**src/rtl/sopc_run_ctrl.sv**
```systemverilog
// Run controller for the min-SOPC: stretched CPU reset, run-cycle counter,
// end-of-test store detector and watchdog. Optional restart: SOPC_RUN_CTRL_RESTART_EN.
module sopc_run_ctrl #(
    parameter int unsigned       RST_CYCLES     = 10,
    parameter int unsigned       TIMEOUT_CYCLES = 1000,
    parameter int unsigned       ADDR_W         = 32,
    parameter int unsigned       DATA_W         = 32,
    parameter logic [ADDR_W-1:0] DONE_ADDR      = ADDR_W'(32'h0000_FFF0),
    parameter logic [DATA_W-1:0] PASS_CODE      = DATA_W'(32'h600D_600D)
) (
    input  logic              clk,
    input  logic              rst,
    input  logic              mon_we,
    input  logic [ADDR_W-1:0] mon_addr,
    input  logic [DATA_W-1:0] mon_data,
    input  logic              restart,
    output logic              cpu_rst,
    output logic              running,
    output logic              done,
    output logic              pass,
    output logic              timeout,
    output logic [31:0]       cycle_cnt,
    output logic [DATA_W-1:0] result
);

    localparam int unsigned RST_W = (RST_CYCLES > 1) ? $clog2(RST_CYCLES) : 1;
    localparam logic [RST_W-1:0] RST_LAST = RST_W'(RST_CYCLES - 1);
    localparam logic [31:0]      CNT_LAST = 32'(TIMEOUT_CYCLES - 1);

    localparam logic [1:0] ST_RESET   = 2'd0;
    localparam logic [1:0] ST_RUN     = 2'd1;
    localparam logic [1:0] ST_DONE    = 2'd2;
    localparam logic [1:0] ST_TIMEOUT = 2'd3;

    logic [1:0]        state, state_nxt;
    logic [RST_W-1:0]  rst_cnt, rst_cnt_nxt;
    logic [31:0]       cnt_nxt;
    logic              done_nxt, pass_nxt, timeout_nxt;
    logic [DATA_W-1:0] result_nxt;
    logic              store_hit;

    assign store_hit = mon_we && (mon_addr == DONE_ADDR);

`ifndef SOPC_RUN_CTRL_RESTART_EN
    logic unused_restart;
    assign unused_restart = restart;
`endif

    // State register and registered outputs; rst overrides everything.
    always_ff @(posedge clk) begin
        if (rst) begin
            state     <= ST_RESET;
            rst_cnt   <= '0;
            cpu_rst   <= 1'b1;
            running   <= 1'b0;
            done      <= 1'b0;
            pass      <= 1'b0;
            timeout   <= 1'b0;
            cycle_cnt <= '0;
            result    <= '0;
        end else begin
            state     <= state_nxt;
            rst_cnt   <= rst_cnt_nxt;
            cpu_rst   <= (state_nxt == ST_RESET);
            running   <= (state_nxt == ST_RUN);
            done      <= done_nxt;
            pass      <= pass_nxt;
            timeout   <= timeout_nxt;
            cycle_cnt <= cnt_nxt;
            result    <= result_nxt;
        end
    end

    // Next-state and next-output logic; the store is checked before the watchdog.
    always_comb begin
        state_nxt   = state;
        rst_cnt_nxt = rst_cnt;
        cnt_nxt     = cycle_cnt;
        done_nxt    = done;
        pass_nxt    = pass;
        timeout_nxt = timeout;
        result_nxt  = result;
        case (state)
            ST_RESET: begin
                if (rst_cnt == RST_LAST) begin
                    state_nxt   = ST_RUN;
                    rst_cnt_nxt = '0;
                end else begin
                    rst_cnt_nxt = rst_cnt + RST_W'(1);
                end
            end
            ST_RUN: begin
                if (cycle_cnt != 32'hFFFF_FFFF) begin
                    cnt_nxt = cycle_cnt + 32'd1;
                end
                if (store_hit) begin
                    state_nxt  = ST_DONE;
                    done_nxt   = 1'b1;
                    result_nxt = mon_data;
                    pass_nxt   = (mon_data == PASS_CODE);
                end else if (cycle_cnt == CNT_LAST) begin
                    state_nxt   = ST_TIMEOUT;
                    timeout_nxt = 1'b1;
                    pass_nxt    = 1'b0;
                end
            end
            ST_DONE, ST_TIMEOUT: begin
`ifdef SOPC_RUN_CTRL_RESTART_EN
                if (restart) begin
                    state_nxt   = ST_RESET;
                    rst_cnt_nxt = '0;
                    cnt_nxt     = '0;
                    done_nxt    = 1'b0;
                    pass_nxt    = 1'b0;
                    timeout_nxt = 1'b0;
                    result_nxt  = '0;
                end
`endif
            end
            default: state_nxt = ST_RESET;
        endcase
    end

endmodule

```
**config.mk**
```make
export PLATFORM = asap7
export DESIGN_NAME = sopc_run_ctrl
export DESIGN_NICKNAME = d
export VERILOG_FILES = /design/src/rtl/sopc_run_ctrl.sv
export SDC_FILE = /design/constraint.sdc
export NUM_CORES = 1
export LEC_CHECK = 0
export ABC_CLOCK_PERIOD_IN_PS = 450
export BUFFER_PORTS_ARGS = -buffer_cell BUFx2_ASAP7_75t_R
export CORE_ASPECT_RATIO = 2
export CORE_MARGIN = 0.75
export CORE_UTILIZATION = 56
export CORNER = BC
export CTS_CLUSTER_DIAMETER = 25
export DETAILED_ROUTE_END_ITERATION = 16
export PLACE_DENSITY = 0.95
export SLEW_MARGIN = 20
export SYNTH_ARGS = -nofsm -noshare
export SYNTH_HDL_FRONTEND = slang
export SYNTH_SLANG_ARGS = --single-unit
```
**constraint.sdc**
```tcl
# times in ps, capacitances in fF
create_clock -name clk -period 450 [get_ports clk]
set_clock_uncertainty 5 [all_clocks]
set_input_delay 22.5 -clock clk [delete_from_list [all_inputs] [get_ports clk]]
set_output_delay 22.5 -clock clk [all_outputs]
set_load 10 [all_outputs]
```
Yosys cells after proc, flatten, opt, wreduce, memory -nomap -nowiden
Cells that the tools add are included.

cells by class
  $add $sub $neg = 2
  equality and inequality tests = 7
  multiplexer cells = 7
  bitwise gates (word level) = 1
  reductions and logical operators = 8

operators by type and width
  cell                     count
  $add A32 B1 Y32 const B  1
  $eq A32 B10 Y1 const B   1
  $eq A32 B16 Y1 const B   1
  $eq A32 B31 Y1 const B   1
  $ne A32 B32 Y1 const B   1
  $mux W2                  3
  $reduce_and A2 Y1        3
  $add A4 B1 Y4 const B    1
  $eq A2 B1 Y1 const B     2
  $eq A4 B4 Y1 const B     1
  $logic_not A2 Y1         2
  $mux W4                  1
  $pmux W2 S2              1
  $reduce_and A3 Y1        1
  $mux W1                  2
  $reduce_bool A2 Y1       1
  $logic_and A1 B1 Y1      1
  $not A1 Y1               1

storage, ports and cells
  register bits = 75
  input port bits = 68
  word-level logic and storage cells = 34

Longest topological paths before layout
Gate-level depths: netlist of run 1.

  word-level depth = 5
  mapped depth = 8
  depth with buffers taken out = 6

Least setup slack after synthesis of run 1
OpenSTA, ideal clock, no wires.

  kind = register to register
  start = register cycle_cnt[4]
  end = register cycle_cnt[20]
  arrival time = 224.4 ps
  data required time = 429.8 ps
  setup slack = 205.4 ps
  stages on the path, launching flop included = 9
  buffers on the path = 2
  period minus slack after synthesis = 244.6 ps
  cells stage by stage = DFFHQNx1 -> OR5x1 -> BUFx6f -> OR5x1 -> AO21x1 -> BUFx6f -> OR4x1 -> OAI21x1 -> AND3x2

between the ends
  cells in the longest elaborated chain, start to end = 2
  elaborated cells on any way between the ends = 3
  those cells by class = add/sub: 1; eq/ne: 1; reduce/logical: 1

ends and longest elaborated chain
  what                                                                     line  text
  start, declared                                                          22    output logic [31:0] cycle_cnt,
  start signal, assigned                                                   69    cycle_cnt <= cnt_nxt;
  parallel branches: the longest is 2 deep, another holds $add A32 B1 Y32  --

Parallel ways; which one is timed is not known.
A chain may end at the register's enable or synchronous reset.

Worst setup path in the final report of run 1
  start = register cycle_cnt[3]
  end = register cycle_cnt[29]

The elaborated chain is that of the path after synthesis.

==> impl_metrics.yaml, run 1 <==
status:
  status: "complete, no violations"
cells_and_area:
  finalNonFillerCells: 702
  fin_util: 0.752
  synthToLayoutAreaGrowth_pct: 30.9
  antenna_cells: 0
  drive_above_1_share: 0.468
  fin_nets: 665
  num-fill-cells: 406
clock_tree:
  numCtsBuffers: 9
  post-cts-setup-buffers: 0
  path_clk_slew_ps: 21
  root_buffer: "BUFx4"
  cts_resized: 0
  cts-htree-levels: 3
  cts_buffer_depth: 2
  clk_latency_ps: 47
  cts_tree: "built"
  hold_buffers: 33
  cts_sinks: 75
timing:
  relSlewSlack: 0.707
  rsz0062_at_grt: "no"
  timing.final.crit_share: 0.596
  setup_tns_ps: 0
  fmax_mhz: 3730
  tightest_slew_ps: 93.7
  setup_viol: 0
  final_hold_viol_count: 0
  post-route-min-period_ps: 268
  drv_slew: 0
logic_synthesis:
  netlist_area_um2: 53.2
  syn_nets: 493
  synth_warnings: 1
  synth.yosys.seq_area_share: 0.411
  netlist_instances: 425
  ys_ff_latch: 75
  synth_cell_types: 35
  syn_avg_cell_area_um2: 0.125
detailed_routing:
  drc_errors: 0
  postRouteAntennaNets: 0
  drtIter0Drc: 85
  wl_per_cell_um: 1.77
  wl_um: 1250
  vias: 4536
  drt-vias-per-instance: 6.46
  drtPass1Iterations: 4
floorplan:
  num_rows: 50
  die_area_um2: 128
  start_util: 0.575
  fp.dieW_um: 8.39
  ioPinCount: 137
  die_h_um: 15.3
  coreArea_um2: 92.6
power:
  p_per_area_mw_per_mm2: 6830
  peakVddDrop_mv: 3.05
  p_leak_nw: 43.7
  total_power_mw: 0.476
worst_setup_path:
  cp_slowest_cell: "OR5x1"
  critPathMaxStageDelay_ps: 58
  crit_chain: "OR5x1 > OR3x1 > OR4x1 > OR4x1 > NAND2x1 > AND3x2"
  critPathBufInv: 0
  reg2reg_from: "cycle_cnt[3]"
  cpMostUsedCell: "OR4x1"
  path_class: "reg2reg"
  crit_fanout: 9
  startpoint: "cycle_cnt[3]"
  critical-path-top-delay-family: "simple AND/OR/NAND/NOR gates"
  required_ps: 485
  worst_ep_arrival_time_ps: 303
  startpoint_type: "flop"
  worstSetupEndpointType: "flop"
run:
  cap_viol_max_count: 0
global_route:
  grt_first_pass_wirelength_um: 1940
  grt_max_degree: 47
  grt_overflow_total: 0
  grt_pass1_vias: 4502
  track_usage: 0.120
placed_design:
  io_buffers: 135
  hpwl_um: 939
  dp_cells: 640
  gp_routability_congestion: 0.633
min_path:
  hold_start: "mon_data[15]"
  hold_path.class: "in2reg"
## per-layer routing
| layer | up-vias | GRT usage | wire length [µm] |
|---|---|---|---|
| M2 | 2354 | 0.193 | 344 |
| M3 | 335 | 0.287 | 701 |
| M6 | 0 | 0 | 0 |
| M4 | 84 | 0.0483 | 128 |
| M7 | - | 0 | 0 |
| M5 | 0 | 0.0478 | 71 |
| M1 | 1763 | - | - |
## worst register-to-register path: stages (launching register included)
cell      delay [ps]
DFFHQNx1          49
OR5x1             59
OR3x1             36
OR4x1             45
OR4x1             36
NAND2x1           10
AND3x2            21
## registers in the layout, summed over array words and instances, names as in the netlist
signal and cells:
cycle_cnt 32, result 32, rst_cnt 4, state 2, cpu_rst 1, done 1, pass 1, running 1
timeout 1
## synth_stat cells, drive strengths merged
cell / number / area [µm²]
AND4: 5 / 0.510
XOR2: 1 / 0.160
OA21: 5 / 0.510
AO21: 3 / 0.262
OR5: 13 / 1.52
NAND2: 45 / 3.94
OAI21: 13 / 1.52
AND2: 12 / 1.11
NAND3: 2 / 0.321
XNOR2: 9 / 1.50
OR2: 10 / 0.933
BUF: 22 / 1.95
AO22: 1 / 0.131
OA211: 37 / 4.32
INV: 87 / 3.81
OR4: 22 / 2.29
AOI21: 8 / 0.933
DFFHQN: 75 / 21.9
NOR3: 4 / 0.642
OR3: 25 / 2.41
AND3: 16 / 1.43
AO31: 1 / 0.233
AND5: 2 / 0.233
NOR2: 6 / 0.525
AOI211: 1 / 0.175
## kinds of logic after synthesis
kind of cell,synth area share
xor gates and xnor gates,0.0312
buffers and inverters,0.108
AOI/OAI and AO/OA,0.152
and+or+nand+nor,0.298
DFF,0.411
## worst paths after layout
path	slack [ps]	cells after the start	endpoint
worst max-delay path	182	6	cycle_cnt[29]
worst min-delay path	1	3	result[15]
worst max register to register	182	6	cycle_cnt[29]
worst min register to register	34	1	done
## placed cells by master, fill, tap and decap left out, types with 13 or more instances in the layout
master    count
BUFx2       181
INVx1        87
DFFHQNx1     75
NAND2x1      45
OA211x2      37
OR4x1        19
OR3x1        18
AND3x1       14
OR5x1        13
OAI21x1      13
## layout make-up
class | count | area, µm² | share of cell area
clock inverter | 6 | 0.744 | 0.0107
sequential | 75 | 21.9 | 0.314
clock buffer | 10 | 1.36 | 0.0195
tap | 100 | 2.92 | 0.0419
inverter | 87 | 3.81 | 0.0546
timing repair buffer | 183 | 13.4 | 0.192
multi-input combinational | 241 | 25.6 | 0.367
## through the flow
step	setup WS [ps]	hold slack [ps]	cell area, µm²
CTS	184	0.00849	68.7
finish	182	1.01	69.6
global placement	183	31.4	64.2
global route	177	-0.0696	69.6
detailed placement	180	33.8	64.2
floorplan	205	28.6	53.2
## report_power, final
part | total, mW | internal (mW) | switching [mW]
sequential | 0.251 | 0.250 | 0.000870
clock | 0.187 | 0.0865 | 0.101
combinational | 0.0375 | 0.0209 | 0.0166
(Power assumes the default switching activity.)
==> inputs of run 2 (changes only) <==
- ABC_CLOCK_PERIOD_IN_PS: 450 -> 260
- CORE_UTILIZATION: 56 -> 52
- PLACE_DENSITY: 0.95 -> 0.9
- clock period: 450 -> 260 ps (I/O delays scaled with it)
==> impl_metrics.yaml, run 2 (synthesis results as in run 1) <==
floorplan:
  ioPinCount: 137
  fp.dieW_um: 8.65
  num_rows: 52
  die_h_um: 15.8
  start_util: 0.532
  die_area_um2: 137
  coreArea_um2: 100
timing:
  tightest_slew_ps: 87.3
  timing.final.crit_share: 0.920
  fmax_mhz: 4180
  setup_viol: 0
  post-route-min-period_ps: 239
  final_hold_viol_count: 0
  relSlewSlack: 0.727
  drv_slew: 0
  rsz0062_at_grt: "no"
  whs_ps: 4.88
  setup_tns_ps: 0
cells_and_area:
  multi_input_area_um2: 25.6
  register_area_um2: 21.9
  num-fill-cells: 473
  drive_above_1_share: 0.502
  antenna_cells: 0
  final_cell_mix: "205 x BUFx2, 87 x INVx1, 75 x DFFHQNx1"
  finalNonFillerCells: 747
  fin_nets: 706
  final_common_cell: "BUFx2"
  reg_top3: "cycle_cnt: 32 flops, result: 32 flops, rst_cnt: 4 flops"
  stdcell_area_um2: 73.0
  synthToLayoutAreaGrowth_pct: 37.3
detailed_routing:
  drtIter0Drc: 69
  postRouteAntennaNets: 0
  drtPass1Iterations: 4
  wl_um: 1310
  drc_errors: 0
  drt-vias-per-instance: 6.17
  wl_per_cell_um: 1.75
  vias: 4609
global_route:
  track_usage: 0.120
  grt_pass1_vias: 4753
  grt_first_pass_wirelength_um: 2090
  grt_max_degree: 49
  grt_overflow_total: 0
placed_design:
  gp_routability_congestion: 0.629
  hpwl_um: 959
  dp_cells: 663
  io_buffers: 135
  placedInstanceArea_um2: 66.0
run:
  cap_viol_max_count: 0
clock_tree:
  cts_tree: "built"
  cts_resized: 0
  cts_buffer_depth: 2
  post-cts-setup-buffers: 0
  root_buffer: "BUFx4"
  hold_buffers: 68
  numCtsBuffers: 9
  clk_latency_ps: 48
  cts-htree-levels: 3
  path_clk_slew_ps: 18
  cts_sinks: 75
power:
  p_per_area_mw_per_mm2: 11800
  peakVddDrop_mv: 3.48
  p_leak_nw: 47.7
min_path:
  min_delay_worst_endpoint: "result[4]"
  hold_start: "mon_data[4]"
  whs_path_depth: 4
  hold_path.class: "in2reg"
worst_setup_path:
  startpoint_type: "flop"
  required_ps: 294
  worstSetupEndpointType: "flop"
  crit_fanout: 8
  path_class: "reg2reg"
  worst_ep_arrival_time_ps: 273
  reg2reg_from: "cycle_cnt[8]"
  rrSetupSlack_ps: 21
  rr_endpoint: "cycle_cnt[29]"
  r2r_cells: 6
status:
  status: "complete, no violations"
[run 2: changes by cell type in the layout (fill, tap and decap cells not counted), sizes merged]
cell,change
CKINVDC,-1
BUF,+45
INV,-3
[run 2: routing by layer]
| layer | track usage | vias up | wire length, µm |
|---|---|---|---|
| M1 | - | 1843 | - |
| M2 | 0.192 | 2350 | 373 |
| M3 | 0.290 | 332 | 735 |
| M4 | 0.0428 | 84 | 121 |
| M5 | 0.0526 | 0 | 79 |
| M6 | 0 | 0 | 0 |
| M7 | 0 | - | 0 |
[run 2: worst max-delay path by stage]
| stage | start | to | slack, ps | cells after the start |
|---|---|---|---|---|
| final | cycle_cnt[8] | cycle_cnt[29] | 21 | 6 |
| after floorplan | cycle_cnt[4] | cycle_cnt[20] | 15 | 8 |
| after detailed placement | cycle_cnt[8] | cycle_cnt[29] | 18 | 6 |
| after global routing | cycle_cnt[8] | cycle_cnt[29] | 15 | 6 |
| after global placement | cycle_cnt[8] | cycle_cnt[29] | 21 | 6 |
| after CTS | cycle_cnt[8] | cycle_cnt[29] | 21 | 6 |
[run 2: cell type report]
cell class,instances,area share
tap,104,0.0415
clock inverter,2,0.00200
clock buffer,14,0.0269
sequential,75,0.299
inverter,87,0.0521
timing repair buffer,224,0.228
multi-input combinational,241,0.350
[run 2: worst max-delay path, cell delays in order (launching register included)]
cell	delay [ps]
DFFHQNx1	45
OR4x2	42
OR3x1	28
OR4x1	45
OR4x1	35
NAND2x1	9
AND3x2	21
[run 2: report_power, final]
| group | switching [mW] | total (mW) | internal (mW) | leakage, nW |
|---|---|---|---|---|
| logic | 0.0312 | 0.0734 | 0.0421 | 33.6 |
| clock network | 0.155 | 0.354 | 0.199 | 1.78 |
| registers | 0.00151 | 0.436 | 0.434 | 12.3 |
[run 2: stage by stage]
stage	total power, mW	utilization	setup slack (ps)
finish	0.863	0.730	20.8
global route	0.878	0.730	15.3
CTS	0.864	0.730	21.0
detailed placement	0.502	0.659	17.5
global placement	0.501	0.659	20.6
floorplan	0.473	-	15.4
==> inputs of run 3 (changes only) <==
- ABC_CLOCK_PERIOD_IN_PS: 260 -> 303
- CAP_MARGIN: not set -> 20
- CORE_UTILIZATION: 52 -> 56
- clock period: 260 -> 303 ps (I/O delays scaled with it)
==> impl_metrics.yaml, run 3 (synthesis results as in run 1) <==
status:
  status: "complete, no violations"
floorplan:
  num_rows: 50
  die_h_um: 15.3
  fp.dieW_um: 8.39
  ioPinCount: 137
  start_util: 0.575
  die_area_um2: 128
  coreArea_um2: 92.6
timing:
  fmax_mhz: 4030
  final_hold_viol_count: 0
  relSlewSlack: 0.705
  timing.final.crit_share: 0.818
  setup_viol: 0
  whs_ps: 2.04
  tightest_slew_ps: 94.4
  rsz0062_at_grt: "no"
  post-route-min-period_ps: 248
  fin_ws_ps: 55.1
  drv_slew: 0
  setup_tns_ps: 0
placed_design:
  place_ws_ps: 50.3
  placedInstanceArea_um2: 64.6
  gp_routability_congestion: 0.611
  hpwl_um: 925
  io_buffers: 135
worst_setup_path:
  crit_fanout: 8
  required_ps: 338
  worstSetupEndpointType: "flop"
  startpoint_type: "flop"
  rrSetupSlack_ps: 55
  path_class: "reg2reg"
  r2r_cells: 6
  worst_ep_arrival_time_ps: 283
global_route:
  grt_overflow_total: 0
  grt_pass1_vias: 4697
  grt_first_pass_wirelength_um: 2090
  grt_max_degree: 43
  track_usage: 0.131
power:
  p_per_area_mw_per_mm2: 11200
  pwr-share-clk: 0.460
  peakVddDrop_mv: 4.64
  seq_power_share: 0.463
  p_comb_frac: 0.077
  p_leak_nw: 46.2
  power.switching_mw: 0.170
  sw_frac_of_total: 0.210
  internal-power_mw: 0.637
clock_tree:
  cts_buffer_depth: 2
  numCtsBuffers: 9
  cts_resized: 0
  cts_tree: "built"
  cts_sinks: 75
  clk_latency_ps: 48
  cts-htree-levels: 3
  path_clk_slew_ps: 19
  root_buffer: "BUFx4"
cells_and_area:
  antenna_cells: 0
  synthToLayoutAreaGrowth_pct: 35.7
  stdcell_area_um2: 72.2
  reg_top3: "cycle_cnt: 32 flops, result: 32 flops, rst_cnt: 4 flops"
  drive_above_1_share: 0.490
  final_common_cell: "BUFx2"
  fin_nets: 691
  final_cell_mix: "203 x BUFx2, 87 x INVx1, 75 x DFFHQNx1"
detailed_routing:
  drtIter0Drc: 63
  drt-vias-per-instance: 6.36
  drtPass1Iterations: 4
  wl_per_cell_um: 1.81
  vias: 4629
  drc_errors: 0
  wl_um: 1320
  postRouteAntennaNets: 0
run:
  cap_viol_max_count: 0
min_path:
  hold_path.class: "in2reg"
  whs_path_depth: 5
==> run 3: changes by cell type in the layout (fill, tap and decap cells not counted), sizes merged <==
cell and delta:
BUF -15
==> run 3: path summary, 6_finish.rpt <==
| kind | startpoint | endpoint |
|---|---|---|
| hold / removal | mon_addr[8] | timeout |
| setup reg to reg | cycle_cnt[21] | cycle_cnt[29] |
| hold reg to reg | done | done |
| setup / recovery | cycle_cnt[21] | cycle_cnt[29] |
==> run 3: worst max-delay path, stage by stage (launching register included) <==
cell and delay [ps]:
DFFHQNx1 56, OR5x1 43, OR3x1 25, OR4x1 44, OR4x1 35, NAND2x1 10
AND3x2 21
==> run 3: power by group through the flow <==
stage	registers [mW]	logic [mW]	clock network [mW]
after floorplan	0.388	0.0178	0
after global placement	0.388	0.0411	0
after CTS	0.374	0.0609	0.370
after detailed placement	0.388	0.0417	0
final	0.374	0.0625	0.371
after global routing	0.373	0.0648	0.381
==> run 3: routing by layer <==
metal	routed length (µm)	share of wire	global-route usage	up-vias
M7	0	0	0	-
M6	0	0	0	0
M5	70	0.053	0.0511	0
M4	116	0.088	0.0446	90
M3	757	0.57	0.312	336
M2	373	0.28	0.219	2390
M1	-	-	-	1813
==> run 3: cell type report <==
class / count / area [µm²]
Sequential cell: 75 / 21.9
Clock buffer: 14 / 2.49
Tap cell: 100 / 2.92
Fill cell: 426 / 20.4
Timing Repair Buffer: 209 / 15.4
Clock inverter: 2 / 0.175
Multi-Input combinational cell: 241 / 25.6
Inverter: 87 / 3.81
==> run 3: what timing repair did <==
action | 4_1_cts | 5_1_grt
hold buffers | 68 | 0
hold endpoints to repair | 40 | 0
setup buffers | 0 | 0
==> run 3: metrics by stage <==
stage                util  power (mW)  std cells
global placement    0.698       0.429        644
floorplan               -       0.406        425
CTS                 0.780       0.805        728
global route        0.780       0.819        728
detailed placement  0.698       0.430        644
finish              0.780       0.807        728
